[config.mk]
export PLATFORM = ihp-sg13g2
export DESIGN_NAME = img_rd_tx
export DESIGN_NICKNAME = d
export VERILOG_FILES = /design/src/rtl/img_rd_tx_pkg.sv /design/src/rtl/img_rd_tx_uart_byte_tx.sv /design/src/rtl/img_rd_tx.sv
export SDC_FILE = /design/constraint.sdc
export NUM_CORES = 1
export LEC_CHECK = 0
export ABC_AREA = 1
export BUFFER_PORTS_ARGS = -buffer_cell sg13g2_buf_2
export CORE_UTILIZATION = 35
export DETAILED_ROUTE_END_ITERATION = 7
export PLACE_DENSITY = 0.64
export RECOVER_POWER = 25
export SLEW_MARGIN = 25
export SYNTH_ARGS = -nofsm -noshare
export SYNTH_HDL_FRONTEND = slang
export SYNTH_SLANG_ARGS = --single-unit
[constraint.sdc]
create_clock -name Clk_TFT -period 1.2 [get_ports Clk_TFT]
set_input_delay 0.36 -clock Clk_TFT [delete_from_list [all_inputs] [get_ports Clk_TFT]]
set_output_delay 0.36 -clock Clk_TFT [all_outputs]
set_load 0.01 [all_outputs]
[src/rtl/img_rd_tx_pkg.sv]
// ---------------------------------------------------------------------------
// img_rd_tx_pkg: sequencer states, UART framing constants, baud divider | rev 1.0
// ---------------------------------------------------------------------------
`default_nettype none

package img_rd_tx_pkg;

  typedef enum logic [2:0] {
    ST_IDLE    = 3'd0,
    ST_RD      = 3'd1,
    ST_LATCH   = 3'd2,
    ST_SEND_HI = 3'd3,
    ST_SEND_LO = 3'd4,
    ST_FIN     = 3'd5
  } seq_state_t;

  localparam logic START_BIT      = 1'b0;
  localparam logic STOP_BIT       = 1'b1;
  localparam int   BITS_PER_FRAME = 10;

  function automatic int baud_div(input int clk_freq, input int baud);
    return clk_freq / baud;
  endfunction

endpackage

`default_nettype wire

[src/rtl/img_rd_tx_uart_byte_tx.sv]
// ---------------------------------------------------------------------------
// uart_byte_tx: 8N1 byte serializer, one bit per BAUD_DIV clocks | rev 1.0
// ---------------------------------------------------------------------------
`default_nettype none

module uart_byte_tx
  import img_rd_tx_pkg::*;
#(
  parameter int BAUD_DIV = 286
) (
  input  logic       Clk_TFT,
  input  logic       Reset_n,
  input  logic       tx_start,
  input  logic [7:0] tx_data,
  output logic       uart_tx,
  output logic       tx_done,
  output logic       tx_busy
);

  localparam int CW = (BAUD_DIV > 2) ? $clog2(BAUD_DIV) : 1;

  logic [CW-1:0] baud_cnt;
  logic [3:0]    bit_cnt;
  logic [8:0]    shreg;
  logic          active;
  logic          last_tick;
  logic          last_bit;
  logic          load;

  assign last_tick = (baud_cnt == CW'(BAUD_DIV - 1));
  assign last_bit  = (bit_cnt == 4'(BITS_PER_FRAME - 1));
  assign tx_done   = active && last_tick && last_bit;
  // Busy drops in the final stop-bit cycle so a follow-on byte loads with no gap.
  assign tx_busy   = active && !tx_done;
  assign load      = tx_start && !tx_busy;

  always_ff @(posedge Clk_TFT or negedge Reset_n) begin
    if (!Reset_n) begin
      active   <= 1'b0;
      baud_cnt <= '0;
      bit_cnt  <= '0;
      shreg    <= '1;
      uart_tx  <= STOP_BIT;
    end else if (load) begin
      active   <= 1'b1;
      baud_cnt <= '0;
      bit_cnt  <= '0;
      shreg    <= {STOP_BIT, tx_data};
      uart_tx  <= START_BIT;
    end else if (active) begin
      if (last_tick) begin
        baud_cnt <= '0;
        if (last_bit) begin
          active  <= 1'b0;
          bit_cnt <= '0;
        end else begin
          bit_cnt <= bit_cnt + 4'd1;
          uart_tx <= shreg[0];
          shreg   <= {1'b1, shreg[8:1]};
        end
      end else begin
        baud_cnt <= baud_cnt + CW'(1);
      end
    end
  end

endmodule

`default_nettype wire

[src/rtl/img_rd_tx.sv]
// ---------------------------------------------------------------------------
// img_rd_tx: reads a frame from image RAM and sends each pixel as two UART bytes | rev 1.0
// ---------------------------------------------------------------------------
`default_nettype none

module img_rd_tx
  import img_rd_tx_pkg::*;
#(
  parameter int          CLK_FREQ  = 33_000_000,
  parameter int          BAUD      = 115200,
  parameter logic [15:0] LAST_ADDR = 16'hF
) (
  input  logic        Clk_TFT,
  input  logic        Reset_n,
  input  logic        start,
  output logic [15:0] ram_rdaddr,
  input  logic [15:0] ram_rddata,
  output logic        uart_tx,
  output logic        busy,
  output logic        done
);

  localparam int BAUD_DIV = baud_div(CLK_FREQ, BAUD);

  seq_state_t  state;
  seq_state_t  next_state;
  logic [15:0] pix_r;
  logic        tx_start;
  logic [7:0]  tx_data;
  logic        tx_done;
  logic        tx_busy;

  always_ff @(posedge Clk_TFT or negedge Reset_n) begin
    if (!Reset_n) state <= ST_IDLE;
    else          state <= next_state;
  end

  always_comb begin
    next_state = state;
    case (state)
      ST_IDLE:    if (start) next_state = ST_RD;
      ST_RD:      next_state = ST_LATCH;
      ST_LATCH:   if (!tx_busy) next_state = ST_SEND_HI;
      ST_SEND_HI: if (tx_done) next_state = ST_SEND_LO;
      ST_SEND_LO: if (tx_done) next_state = (ram_rdaddr == LAST_ADDR) ? ST_FIN : ST_RD;
      ST_FIN:     next_state = ST_IDLE;
      default:    next_state = ST_IDLE;
    endcase
  end

  always_comb begin
    tx_start = 1'b0;
    tx_data  = pix_r[7:0];
    busy     = 1'b0;
    done     = 1'b0;
    case (state)
      ST_RD:      busy = 1'b1;
      ST_LATCH: begin
        busy     = 1'b1;
        tx_start = !tx_busy;
        // pix_r is loaded on this edge, so the high byte comes straight off the RAM bus.
        tx_data  = ram_rddata[15:8];
      end
      ST_SEND_HI: begin
        busy     = 1'b1;
        tx_start = tx_done;
      end
      ST_SEND_LO: busy = 1'b1;
      ST_FIN:     done = 1'b1;
      default:    ;
    endcase
  end

  always_ff @(posedge Clk_TFT or negedge Reset_n) begin
    if (!Reset_n) begin
      ram_rdaddr <= '0;
      pix_r      <= '0;
    end else begin
      if (state == ST_IDLE && start)
        ram_rdaddr <= '0;
      else if (state == ST_SEND_LO && tx_done && ram_rdaddr != LAST_ADDR)
        ram_rdaddr <= ram_rdaddr + 16'd1;
      if (state == ST_LATCH)
        pix_r <= ram_rddata;
    end
  end

  uart_byte_tx #(
    .BAUD_DIV (BAUD_DIV)
  ) u_uart_byte_tx (
    .Clk_TFT  (Clk_TFT),
    .Reset_n  (Reset_n),
    .tx_start (tx_start),
    .tx_data  (tx_data),
    .uart_tx  (uart_tx),
    .tx_done  (tx_done),
    .tx_busy  (tx_busy)
  );

endmodule

`default_nettype wire

; Word level (Yosys, flattened, before mapping)
; Index checks and enable logic that the tools add are counted.
[op_classes]
mux = 31
n_reduce_logical = 17
n_addsub = 3
n_eq_ne = 14
[op_table]
columns = op, count
row1 = 9-bit 2-to-1 mux, 7
row2 = 16-bit 2-to-1 mux, 2
row3 = "16-bit by 1-bit adder with 16-bit output, second input constant", 1
row4 = "16-bit by 4-bit equality test with 1-bit output, second input constant", 1
row5 = 4-bit 2-to-1 mux, 4
row6 = "16-bit by 4-bit != test with 1-bit output, second input constant", 1
row7 = 3-bit 2-to-1 mux, 5
row8 = 3-bit one-hot mux with 5 select lines, 1
row9 = 1-bit 2-to-1 mux, 10
row10 = "2-bit != test, second input constant", 5
row11 = "9-bit by 1-bit adder with 9-bit output, second input constant", 1
row12 = "9-bit equality test, second input constant", 1
row13 = 8-bit 2-to-1 mux, 1
row14 = 1-bit logical AND, 7
row15 = "3-bit by 2-bit equality test with 1-bit output, second input constant", 2
row16 = "3-bit equality test, second input constant", 2
row17 = 2-bit nonzero test, 3
row18 = "4-bit by 1-bit adder with 4-bit output, second input constant", 1
row19 = "4-bit equality test, second input constant", 1
row20 = 4-bit AND reduction, 1
row21 = 4-bit OR reduction, 1
row22 = "3-bit by 1-bit equality test with 1-bit output, second input constant", 1
row23 = 3-bit logical NOT, 1
row24 = 3-bit AND reduction, 1
row25 = other kinds (3), 4
[word_totals]
out_inout_bits = 19
inputBits = 19
reg_bits = 51

; Logic depth before layout (Yosys ltp)
; Gate-level depths: netlist of run 1.
[depth]
depth_word = 10
depth_mapped = 13
ltp_nobuf = 13

; Cells and area by module
; A second synthesis of run 1 with hierarchy kept.
[hier_totals]
cells_unflattened = 350
hier_area_um2 = 4878.9
[modules_own_cells]
columns = mod, seq_area_each_um2, instances, cells_per_inst, area_each_um2
row1 = img_rd_tx, 1322.7, 1, 183, 2581.9
row2 = uart_byte_tx, 1126.7, 1, 167, 2297.0

; Worst setup path before layout of run 1
; Ideal clock, no wire load.
[synth_timing]
path_type = flip-flop to flip-flop
start = reg u_uart_byte_tx.baud_cnt[2]
end = reg u_uart_byte_tx.shreg[4]
setup_time_ns = 0.117
path_slack_ns = -0.033
stages_incl_launch_ff = 12
t_arrival_ns = 1.115
synth_period_minus_slack_ns = 1.233
required_ns = 1.083
n_path_buf = 1
cell_sequence = dfrbpq_1 > nand3_1 > nor4_2 > nand3_1 > nand2_2 > nor2_2 > nor2b_2 > buf_8 > nand2_2 > inv_4 > nand2_1 > nand2_1
[synth_between]
elab_chain_len = 10
word_cells_on_any_way = 13
[synth_rtl]
columns = element, line
row1 = start: declaration, img_rd_tx_uart_byte_tx.sv:22  ; logic [CW-1:0] baud_cnt;
row2 = start signal: assignment, img_rd_tx_uart_byte_tx.sv:62  ; baud_cnt <= baud_cnt + CW'(1);
row3 = 9-bit equality test *, img_rd_tx_uart_byte_tx.sv:30  ; assign last_tick = (baud_cnt == CW'(BAUD_DIV - 1));
row4 = 1-bit logical AND (2 in a row), img_rd_tx_uart_byte_tx.sv:32  ; assign tx_done = active && last_tick && last_bit;
row5 = 1-bit logical NOT, img_rd_tx_uart_byte_tx.sv:34  ; assign tx_busy = active && !tx_done;
row6 = 1-bit logical AND, img_rd_tx_uart_byte_tx.sv:34
row7 = 1-bit logical NOT, "img_rd_tx_uart_byte_tx.sv:35, img_rd_tx.sv:60"
row8 = 1-bit one-hot mux with 2 select lines, img_rd_tx.sv:56  ; case (state)
row9 = 1-bit logical AND, img_rd_tx_uart_byte_tx.sv:35  ; assign load = tx_start && !tx_busy;
row10 = 2-bit != test (no source line) or 2-bit nonzero test (tied branches), --
row11 = 3-bit AND reduction (no source line), --
row12 = end signal: assignment, img_rd_tx_uart_byte_tx.sv:48  ; shreg <= {STOP_BIT, tx_data};
row13 = end signal: assignment, img_rd_tx_uart_byte_tx.sv:59  ; shreg <= {1'b1, shreg[8:1]};
row14 = end: declaration, img_rd_tx_uart_byte_tx.sv:24  ; logic [8:0] shreg;
; Mark *: on every way between the ends. The rest lies on a longest branch, timed or not.
; A chain may end at the register's enable or synchronous reset.

; Worst setup path in the final report of run 1
[layout_timing]
start = reg u_uart_byte_tx.bit_cnt[3]
end = reg u_uart_byte_tx.shreg[2]
[layout_between]
elab_chain_len = 9
word_cells_on_any_way = 12
[layout_rtl]
columns = element, line
row1 = start: declaration, img_rd_tx_uart_byte_tx.sv:23  ; logic [3:0] bit_cnt;
row2 = start signal: assignment, img_rd_tx_uart_byte_tx.sv:57  ; bit_cnt <= bit_cnt + 4'd1;
row3 = 4-bit equality test *, img_rd_tx_uart_byte_tx.sv:31  ; assign last_bit = (bit_cnt == 4'(BITS_PER_FRAME - 1));
row4 = 1-bit logical AND, img_rd_tx_uart_byte_tx.sv:32
row5 = 1-bit logical NOT, img_rd_tx_uart_byte_tx.sv:34
row6 = 1-bit logical AND, img_rd_tx_uart_byte_tx.sv:34
row7 = 1-bit logical NOT, "img_rd_tx_uart_byte_tx.sv:35, img_rd_tx.sv:60"
row8 = 1-bit one-hot mux with 2 select lines, img_rd_tx.sv:56
row9 = 1-bit logical AND, img_rd_tx_uart_byte_tx.sv:35
row10 = 2-bit != test (no source line) or 2-bit nonzero test (tied branches), --
row11 = 3-bit AND reduction (no source line), --
; Marks and branches as above.

==> results of run 1 <==
[flip-flops by register name, indices dropped and copies added (netlist names)]
name and flops:
pix_r 8, u_uart_byte_tx.baud_cnt 9, u_uart_byte_tx.uart_tx 1, u_uart_byte_tx.shreg 8
u_uart_byte_tx.bit_cnt 4, ram_rdaddr 16, state 3, u_uart_byte_tx.active 1
[how the worst min path moves through the flow]
stage	from	end	slack [ns]	cells past startpoint
floorplan	u_uart_byte_tx.shreg[7]	u_uart_byte_tx.shreg[7]	0.27	2
global placement	pix_r[3]	pix_r[3]	0.28	2
detailed placement	u_uart_byte_tx.shreg[7]	u_uart_byte_tx.shreg[7]	0.28	2
CTS	ram_rddata[4]	pix_r[4]	0.28	3
global route	ram_rddata[0]	pix_r[0]	0.28	3
finish	ram_rddata[4]	pix_r[4]	0.29	3
[stage by stage]
step	instance area, um^2	cells
final	6456	505
after global routing	6456	505
after CTS	6134	491
after detailed placement	5821	467
after global placement	5821	467
after floorplan	4879	353
[cell families (layout without fill, tap and decap cells)]
family | after synthesis | count (layout) | share of synthesized area
AOI/OAI and AO/OA | 53 | 53 | 0.1006
xor gates and xnor gates | 3 | 3 | 0.008939
buffers and inverters | 71 | 223 | 0.08678
DFF | 50 | 50 | 0.5028
and+or+nand+nor | 176 | 176 | 0.3009
[report_power, final]
group | internal (W) | switching [W]
sequential | 0.00290 | 0.000128
combinational | 0.000675 | 0.000860
clock | 0.000301 | 0.000375
[area by class of cell]
class,instances,area [um^2],share of cell area
repair buffers,142,1192,0.1847
flip-flops and latches,50,2464,0.3817
clock inverters,6,32.66,0.005059
clock buffers,10,137.9,0.02136
inverters,65,382.8,0.05930
multi-input cells,232,2246,0.3479
[worst min-delay path, stage by stage]
cell and delay, ns:
buf_2 0.06, inv_1 0.03, o21ai_1 0.05
[routing by layer]
layer / track usage / vias up / wire length (um)
Metal2: 0.1335 / 1174 / 5229
Metal4: 0.003118 / 0 / 404
Metal3: 0.08939 / 60 / 4115
Metal1: - / 1457 / -
Metal5: 0 / - / 0
[cells in the mapped netlist]
cell type | instances | share of area
a21oi_1 | 18 | 0.034
nand2_2 | 4 | 0.0089
and3_1 | 3 | 0.0078
nor3_1 | 18 | 0.034
o21ai_1 | 32 | 0.060
xnor2_1 | 3 | 0.0089
nor2b_2 | 1 | 0.0026
a21o_1 | 2 | 0.0052
inv_4 | 1 | 0.0022
inv_1 | 62 | 0.069
nor4_1 | 2 | 0.0045
nor2_1 | 37 | 0.055
nor2b_1 | 12 | 0.022
nand2_1 | 68 | 0.10
a22oi_1 | 1 | 0.0022
buf_1 | 5 | 0.0074
nand3b_1 | 1 | 0.0026
inv_2 | 2 | 0.0030
and2_1 | 1 | 0.0019
nand2b_1 | 4 | 0.0074
nand4_1 | 7 | 0.016
buf_8 | 1 | 0.0048
nand3_1 | 14 | 0.026
nor4_2 | 1 | 0.0045
nor2_2 | 3 | 0.0067
dfrbpq_1 | 50 | 0.50
[repair_timing]
| action | 4_1_cts | 5_1_grt |
|---|---|---|
| gates resized for setup | 24 | 61 |
| setup buffers | 8 | 17 |
| pin swaps | 7 | 18 |
| setup endpoints to repair | 29 | 41 |
==> flow_summary_export.csv, run 1 <==
group,metric,value,unit
floorplanning,die_y,153.0,um
grt,track_usage,0.05512,
logic_synthesis,seq_area_frac_synth,0.5028,
worst_setup_path,start_kind,"flip-flop",
worst_setup_path,rrSetupSlack,-0.08,ns
cells_and_area,final_util,0.4841,
grt,grt_start_max_net_pins,9,
drt,drt_wl_total,9.749,mm
logic_synthesis,synth_nets,372,
clocking,path_clk_slew,0.05,ns
worst_setup_path,crit_top_cell,"nand2_2",
worst_setup_path,r2r_cells,13,
sta,post-route-min-period,1.282,ns
drt,via_per_inst,5.329,
sta,fin_crit_sh,1.068,
worst_setup_path,cp_top_family,"simple AND/OR/NAND/NOR gates",
drt,wl_per_cell,19.30,um
min_path,min_path_type,"input port to flip-flop",
status,outcome,"finished with violations",
floorplanning,taps,0,
sta,worst_slew_margin_rel,0.8868,
pwr,total_power,0.005235,W
sta,tightest_slew,0.2838,ns
floorplanning,die_x,153.0,um
cells_and_area,n_antenna_cell,0,
clocking,cts_root_buffer,"buf_4",
worst_setup_path,slowest_stage,"dfrbpq_1",
worst_setup_path,cp_cell_sequence,"nand2_1 -> inv_2 -> nand3_1 -> nor2_2 -> nand3_1 -> nand2_2 -> nor2_2 -> nor2b_2 -> nand2_2 -> buf_8 -> inv_8 -> nand2_2 -> nand2_2",
cells_and_area,mostFrequentLayoutCells,"buf_1 (87), inv_1 (63), buf_2 (50), nand2_1 (44), dfrbpq_1 (42)",
sta,fin_ws,-0.08198,ns
logic_synthesis,syn_area,4872,um^2
cells_and_area,final_common_cell,"buf_1",
sta,slew_viol_final,0,
clocking,cts_hold_buf,0,
grt,grt_pass1_wl,15.07,mm
worst_setup_path,endpoint,"u_uart_byte_tx.shreg[2]",
cells_and_area,nets,519,
cells_and_area,drive_above_1_share,0.2891,
sta,setup-tns-final,-0.8476,ns
place,dp_hpwl,7.219,mm
place,gp_congestion,0.4807,
sta,rsz0062_at_grt,"yes",
floorplanning,rows,30,
worst_setup_path,required,1.32,ns
place,io_buffers,37,
floorplanning,io_pins,38,
pwr,ir_drop,11020,uV
clocking,cts_max_level,3,
worst_setup_path,startpoint,"u_uart_byte_tx.bit_cnt[3]",
worst_setup_path,slowest_delay,0.19,ns
floorplanning,die_area,23400,um^2
worst_setup_path,worst-path-stages,13,
clocking,cts-buffers-inserted,9,
drt,drcViolationCount,0,
sta,hold_slack,0.2902,ns
place,dp_slack,-0.06278,ns
logic_synthesis,yosys_register_bits,50,
floorplanning,start_util,0.3653,
cells_and_area,fillCellCount,840,
worst_setup_path,r2r_start,"u_uart_byte_tx.bit_cnt[3]",
floorplanning,coreArea,13340,um^2
logic_synthesis,ys_types,26,
worst_setup_path,path_buf_inv,3,
grt,overflow,0,
sta,finalHoldViolCount,0,
worst_setup_path,cp_max_fo,7,
clocking,numClockSinks,50,
flow_run,maxCapViolCount,0,
drt,drtIter0Drc,135,
logic_synthesis,syn-instance-count,353,
worst_setup_path,rr_endpoint,"u_uart_byte_tx.shreg[2]",
worst_setup_path,cp.arrival,1.40,ns
sta,fmax,0.7800,GHz
clocking,clock_path_buffers,2,
sta,report.final.setup_viol,21,
drt,vias,2691,
logic_synthesis,ys_warn_count,1,
pwr,power.density,810.9,nW/um^2
grt,grt_pass1_vias,2703,
drt,drtAntennaViolNets,0,
pwr,cellLeakagePower,452.2,nW
worst_setup_path,critical_path_class,"flip-flop to flip-flop",
logic_synthesis,avgSynthCellArea,13.80,um^2
grt,antenna_found_initial,0,
drt,dr.pass1.iters,4,
sta,fin_skew,0.007897,ns
cells_and_area,syn_to_final_growth,32.51,%
status,failed_checks,"setup timing",
clocking,insertion_delay,0.23,ns
worst_setup_path,end_kind,"flip-flop",
sta,drv_fanout,0,
clocking,cts_tree,"built",
No activity file was read; power rests on OpenSTA's default activity.
==> inputs of run 2 (changes only) <==
--- a/config.mk
+++ b/config.mk
@@ -9,9 +9,10 @@
 export BUFFER_PORTS_ARGS = -buffer_cell sg13g2_buf_2
 export CORE_UTILIZATION = 35
 export DETAILED_ROUTE_END_ITERATION = 7
-export PLACE_DENSITY = 0.64
+export PLACE_DENSITY = 0.63
 export RECOVER_POWER = 25
 export SLEW_MARGIN = 25
 export SYNTH_ARGS = -nofsm -noshare
 export SYNTH_HDL_FRONTEND = slang
+export SYNTH_HIERARCHICAL = 1
 export SYNTH_SLANG_ARGS = --single-unit
==> run 2 against run 1 <==
  * Via count rose by 3.6%
  * The run still ends with setup timing unresolved
  * Area after synthesis rose by 0.15%
  * Hold slack improved by 0.0096 ns
  * Sequential cell count did not move
  * Fmax fell by 12%
  * Register-to-register slack got worse by 0.18 ns
  * Sequential power rose by 3%
  * Critical path depth rose by 4
  * Synthesized cell count fell by 0.85%
  * Cell count rose by 6.3%
==> flow_summary_export.csv, run 2 <==
group,metric,value,unit
status,outcome,"finished with violations",
status,failed_checks,"setup timing",
worst_setup_path,cp.arrival,1.57,ns
cells_and_area,multi_input_area,2281,um^2
sta,slew_viol_final,0,
sta,report.final.setup_viol,39,
worst_setup_path,end_kind,"flip-flop",
drt,via_per_inst,5.190,
cells_and_area,final_util,0.5076,
cells_and_area,regMostFlops,"ram_rdaddr",
logic_synthesis,avgSynthCellArea,13.94,um^2
cells_and_area,drive_above_1_share,0.3240,
worst_setup_path,rrSetupSlack,-0.26,ns
drt,drtIter0Drc,142,
cells_and_area,top_regs,"ram_rdaddr: 16 flops, u_uart_byte_tx/baud_cnt: 9 flops",
logic_synthesis,syn-instance-count,350,
grt,overflow,0,
floorplanning,die_area,23430,um^2
grt,grt_start_max_net_pins,9,
cells_and_area,syn_to_final_growth,38.75,%
place,gp_congestion,0.5292,
pwr,power.density,824.3,nW/um^2
sta,hold_slack,0.2999,ns
cells_and_area,n_antenna_cell,0,
clocking,clock_path_buffers,2,
logic_synthesis,synth_nets,369,
logic_synthesis,synth_top_area_cell,"dfrbpq_1",
cells_and_area,nets,551,
logic_synthesis,yosys-top-cells-count,"nand2_1 (59), inv_1 (56), nor2_1 (51)",
sta,post-route-min-period,1.461,ns
worst_setup_path,rr_endpoint,"u_uart_byte_tx/baud_cnt[1]",
place,io_buffers,37,
clocking,cts_root_buffer,"buf_4",
clocking,path_clk_slew,0.05,ns
worst_setup_path,r2r_start,"u_uart_byte_tx/baud_cnt[1]",
drt,dr.pass1.iters,4,
cells_and_area,largest_reg_flops,16,
cells_and_area,seqCellArea,2475,um^2
sta,fin_ws,-0.2606,ns
logic_synthesis,syn_area,4879,um^2
floorplanning,io_pins,38,
place,placed_area,6069,um^2
clocking,cts-buffers-inserted,9,
worst_setup_path,cp_max_fo,3,
worst_setup_path,path_buf_inv,14,
drt,wl_per_cell,18.89,um
grt,track_usage,0.06032,
worst_setup_path,endpoint,"u_uart_byte_tx/baud_cnt[1]",
grt,antenna_found_initial,0,
worst_setup_path,startpoint,"u_uart_byte_tx/baud_cnt[1]",
clocking,cts_tree,"built",
floorplanning,coreArea,13340,um^2
place,dp_hpwl,7.390,mm
floorplanning,rows,30,
worst_setup_path,critical_path_class,"flip-flop to flip-flop",
drt,drt_wl_total,10.14,mm
cells_and_area,finalInstanceArea,6770,um^2
clocking,numClockSinks,50,
logic_synthesis,synth_area_leaders,"dfrbpq_1 (50%), nand2_1 (8.8%), nor2_1 (7.6%), inv_1 (6.2%), o21ai_1 (5.6%)",
cells_and_area,final_common_cell,"buf_1",
sta,drv_fanout,0,
grt,grt_pass1_wl,16.57,mm
floorplanning,die_y,153.1,um
logic_synthesis,ys.flop_type,"dfrbpq_1",
pwr,ir_drop,11850,uV
logic_synthesis,seq_area_frac_synth,0.5020,
worst_setup_path,required,1.31,ns
sta,worst_slew_margin_rel,0.9090,
flow_run,maxCapViolCount,0,
grt,grt_pass1_vias,2901,
min_path,min_path_type,"flip-flop to flip-flop",
logic_synthesis,ys_types,23,
logic_synthesis,yosys_register_bits,50,
worst_setup_path,slowest_stage,"dfrbpq_2",
logic_synthesis,synth_top_area_frac,0.5020,
logic_synthesis,ys_warn_count,4,
logic_synthesis,post-synth-top-count-cell,"nand2_1",
clocking,insertion_delay,0.23,ns
sta,fin_skew,0.006069,ns
floorplanning,taps,0,
pwr,cellLeakagePower,438.4,nW
cells_and_area,fillCellCount,821,
worst_setup_path,r2r_cells,17,
floorplanning,start_util,0.3659,
drt,vias,2787,
sta,tightest_slew,0.2281,ns
worst_setup_path,slowest_delay,0.20,ns
sta,rsz0062_at_grt,"yes",
floorplanning,die_x,153.1,um
cells_and_area,mostFrequentLayoutCells,"buf_1 (113), buf_2 (56), inv_1 (52), nand2_1 (50), dfrbpq_1 (36)",
place,placed_cells,486,
cells_and_area,final_cells,537,
sta,fin_crit_sh,1.217,
drt,drcViolationCount,0,
clocking,cts_max_level,3,
worst_setup_path,cp_cell_sequence,"inv_2 -> buf_1 -> buf_1 -> buf_2 -> buf_1 -> buf_1 -> buf_1 -> buf_1 -> buf_2 -> buf_1 -> buf_2 -> buf_1 -> buf_1 -> buf_2 -> nor2_2 -> o21ai_1 -> o21ai_1",
drt,drtAntennaViolNets,0,
sta,finalHoldViolCount,0,
worst_setup_path,worst-path-stages,17,
clocking,cts_hold_buf,0,
sta,fmax,0.6846,GHz
worst_setup_path,crit_top_cell,"buf_1",
worst_setup_path,start_kind,"flip-flop",
worst_setup_path,cp_top_family,"buffers and inverters",
-- run 2: cell count changes after synthesis, moves of 3 or more --
cell and change:
nand2_2 +4, and3_1 -3, nand4_1 -3, nor2_1 +14, nand2_1 -9, a21oi_1 -11
nand3_1 +10, nor2b_1 -5, nor3_2 +6, inv_1 -6, nand2b_1 -4, nor3_1 +7
-- run 2: logic make-up after synthesis --
logic type,after synthesis,synth area share
buffers and inverters,65,0.07810
XOR/XNOR,2,0.005950
AO/OA/AOI/OAI,38,0.07177
flip-flops,50,0.5020
AND/OR/NAND/NOR,195,0.3421
-- run 2: worst min path at each step --
stage / startpoint / end / cells after the start
3_5_place_dp: u_uart_byte_tx/shreg[7] / u_uart_byte_tx/shreg[7] / 2
6_report: u_uart_byte_tx/shreg[5] / u_uart_byte_tx/shreg[5] / 2
4_1_cts: ram_rddata[0] / pix_r[0] / 3
2_1_floorplan: u_uart_byte_tx/shreg[7] / u_uart_byte_tx/shreg[7] / 2
3_3_place_gp: u_uart_byte_tx/shreg[7] / u_uart_byte_tx/shreg[7] / 2
5_1_grt: ram_rddata[5] / pix_r[5] / 3
-- run 2: metal layers --
metal	wire length, um	global-route usage
Metal2	5620	0.1508
Metal3	4242	0.09621
Metal4	281	0.0007796
Metal5	0	0
-- run 2: stage by stage --
step                      setup WS (ns)  total power [W]  setup TNS, ns
after floorplan                 -0.1694         0.003952         -2.066
after global placement          -0.1924         0.004565         -4.001
after detailed placement        -0.2199         0.004597         -4.966
after CTS                       -0.2029         0.005465         -5.045
after global routing            -0.3806         0.005930         -11.84
final                           -0.2606         0.005580         -7.094
-- run 2: where the power goes --
part	total, W	internal, W	switching [W]
Combinational	0.00177	0.000789	0.000984
Sequential	0.00312	0.00293	0.000190
Clock	0.000688	0.000301	0.000386
-- run 2: worst min-delay path, cell delays in order, from the launching register on --
cell	delay (ns)
dfrbpq_1	0.19
nand2_1	0.04
nand2_1	0.04
-- run 2: layout make-up --
cell class,instances,area share
Clock buffer,10,0.02037
Clock inverter,6,0.004824
Inverter,59,0.05253
Multi-Input combinational cell,235,0.3369
Sequential cell,50,0.3656
Timing Repair Buffer,177,0.2198
-- run 2: what timing repair did --
action,in CTS,in global routing
pin swaps,10,13
setup endpoints to repair,38,44
resized for setup,35,41
setup buffers,39,14
==> inputs of run 3 (changes only) <==
--- a/config.mk
+++ b/config.mk
@@ -7,6 +7,7 @@
 export LEC_CHECK = 0
 export ABC_AREA = 1
 export BUFFER_PORTS_ARGS = -buffer_cell sg13g2_buf_2
+export CORE_ASPECT_RATIO = 1.2
 export CORE_UTILIZATION = 35
 export DETAILED_ROUTE_END_ITERATION = 7
 export PLACE_DENSITY = 0.63
==> run 3 against run 2 <==
  * The run still ends with setup timing unresolved
  * Count of clock-buffer cells in the layout is 1 lower
  * Setup slack better by 0.051 ns
  * Clock skew is 0.0026 ns higher
  * Design area is 1.4% lower
  * First-iteration DRC count is 4.2% lower
  * Register-to-register slack better by 0.05 ns
  * Utilization is 0.98 points lower
  * Sequential cell count stayed put
  * Total power is 1.9% lower
  * Fmax is 3.6% higher
  * Wire length is 4.8% lower
  * Critical path type unchanged
  * Critical endpoint is now ram_rdaddr[9]
  * Largest cell class unchanged
==> flow_summary_export.csv, run 3 (synthesis results as in run 2) <==
group,metric,value,unit
drt,drtIter0Drc,136,
pwr,power.density,820.0,nW/um^2
grt,antenna_found_initial,0,
clocking,cts_root_buffer,"buf_4",
grt,grt_pass1_vias,2751,
drt,drcViolationCount,0,
floorplanning,taps,0,
sta,report.final.setup_viol,37,
cells_and_area,nets,536,
sta,drv_fanout,0,
floorplanning,io_pins,38,
place,io_buffers,37,
place,gp_congestion,0.5149,
grt,track_usage,0.05811,
worst_setup_path,cp.arrival,1.51,ns
cells_and_area,largest_reg_flops,16,
sta,slew_viol_final,0,
cells_and_area,final_cells,521,
drt,wl_metal2,5.466,mm
worst_setup_path,required,1.30,ns
sta,tightest_slew,0.2398,ns
worst_setup_path,rrSetupSlack,-0.21,ns
cells_and_area,drive_above_1_share,0.3033,
drt,drt_wl_total,9.652,mm
clocking,insertion_delay,0.24,ns
drt,route.metal4.wl,299,um
grt,grt_start_max_net_pins,9,
cells_and_area,syn_to_final_growth,36.85,%
clocking,path_clk_slew,0.06,ns
pwr,ir_drop,8195,uV
sta,post-route-min-period,1.410,ns
clocking,cts_max_level,3,
worst_setup_path,cp_max_fo,3,
grt,grt_pass1_wl,15.69,mm
sta,fmax,0.7092,GHz
cells_and_area,final_common_cell,"buf_1",
worst_setup_path,start_kind,"flip-flop",
status,failed_checks,"setup timing",
place,placed_area,6091,um^2
cells_and_area,regMostFlops,"ram_rdaddr",
sta,fin_skew,0.008652,ns
floorplanning,coreArea,13410,um^2
drt,vias,2682,
cells_and_area,n_antenna_cell,0,
sta,worst_slew_margin_rel,0.9044,
drt,drtAntennaViolNets,0,
status,outcome,"finished with violations",
grt,overflow,0,
flow_run,maxCapViolCount,0,
clocking,cts-buffers-inserted,9,
sta,finalHoldViolCount,0,
place,dp_hpwl,7.304,mm
drt,via_per_inst,5.148,
cells_and_area,top_regs,"ram_rdaddr: 16 flops, u_uart_byte_tx/baud_cnt: 9 flops",
floorplanning,start_util,0.3638,
clocking,numClockSinks,50,
drt,dr.pass1.iters,4,
clocking,cts_tree,"built",
floorplanning,die_area,23460,um^2
min_path,min_path_type,"input port to flip-flop",
drt,wl_per_cell,18.53,um
drt,route.metal3.wl,3.887,mm
place,placed_cells,487,
worst_setup_path,end_kind,"flip-flop",
clocking,cts_hold_buf,0,
clocking,clock_path_buffers,2,
cells_and_area,finalInstanceArea,6677,um^2
pwr,cellLeakagePower,450.2,nW
cells_and_area,mostFrequentLayoutCells,"buf_1 (98), inv_1 (53), nand2_1 (51), buf_2 (50), dfrbpq_1 (40)",
sta,rsz0062_at_grt,"yes",
worst_setup_path,critical_path_class,"flip-flop to flip-flop",
floorplanning,die_y,164.3,um
sta,fin_ws,-0.2100,ns
floorplanning,die_x,142.8,um
floorplanning,rows,33,
sta,fin_crit_sh,1.175,
## run 3: changes by cell type in the layout (fill, tap and decap cells not counted), moves of 5 or more
cell | before | now
nor2_2 | 27 | 19
buf_1 | 113 | 98
nor2_1 | 28 | 36
buf_2 | 56 | 50
buf_8 | 4 | 9
## run 3: per-stage QoR
stage          utilization  hold slack (ns)  total power, W  TNS [ns]  worst slack, ns
2_1_floorplan            -           0.2679        0.003952    -2.066          -0.1694
3_3_place_gp        0.4541           0.2812        0.004536    -4.471          -0.1829
3_5_place_dp        0.4541           0.2828        0.004569    -5.501          -0.2330
4_1_cts             0.4854           0.2744        0.005336    -6.054          -0.2181
5_1_grt             0.4978           0.2684        0.005839    -10.90          -0.3542
6_report            0.4978           0.2929        0.005475    -5.789          -0.2100
## run 3: critical path: stages (launching register included)
cell,delay (ns)
dfrbpq_2,0.21
buf_8,0.08
nor2b_2,0.05
nand4_1,0.13
nor2b_2,0.10
nand2_2,0.08
a21oi_2,0.08
buf_2,0.10
inv_4,0.03
nor2_2,0.06
nand2_2,0.06
nor2_2,0.07
buf_2,0.09
nor2_2,0.04
nor3_2,0.09
## run 3: where the power goes
part	switching [W]	internal, W
logic	0.000927	0.000775
clock network	0.000387	0.000292
registers	0.000174	0.00292
## run 3: worst paths after layout
| check | start | endpoint | cells past startpoint |
|---|---|---|---|
| worst max-delay path | u_uart_byte_tx/baud_cnt[1] | ram_rdaddr[9] | 14 |
| worst min-delay path | ram_rddata[4] | pix_r[4] | 3 |
| worst max register to register | u_uart_byte_tx/baud_cnt[1] | ram_rdaddr[9] | 14 |
| worst min register to register | u_uart_byte_tx/shreg[6] | u_uart_byte_tx/shreg[6] | 2 |
| max in group asynchronous | Reset_n | u_uart_byte_tx/baud_cnt[6] | 3 |
| min in group asynchronous | Reset_n | u_uart_byte_tx/baud_cnt[0] | 1 |
## run 3: layout make-up
type	instances	area, um^2
repair buffers	162	1450
flip-flops and latches	50	2468
clock inverters	6	32.66
fillers	833	6735
multi-input cells	235	2232
clock buffers	9	130.6
inverters	59	364.7
## run 3: repair_timing
| action | CTS | global route |
|---|---|---|
| pin swaps | 15 | 14 |
| endpoints found under the setup margin | 39 | 44 |
| setup buffers | 19 | 5 |
| gates resized for setup | 33 | 32 |
## run 3: metal layers
metal / track usage / up-vias / share of wire
Metal1: - / 1490 / -
Metal2: 0.1486 / 1145 / 0.57
Metal3: 0.09007 / 47 / 0.40
Metal4: 0 / 0 / 0.031
Metal5: 0 / - / 0
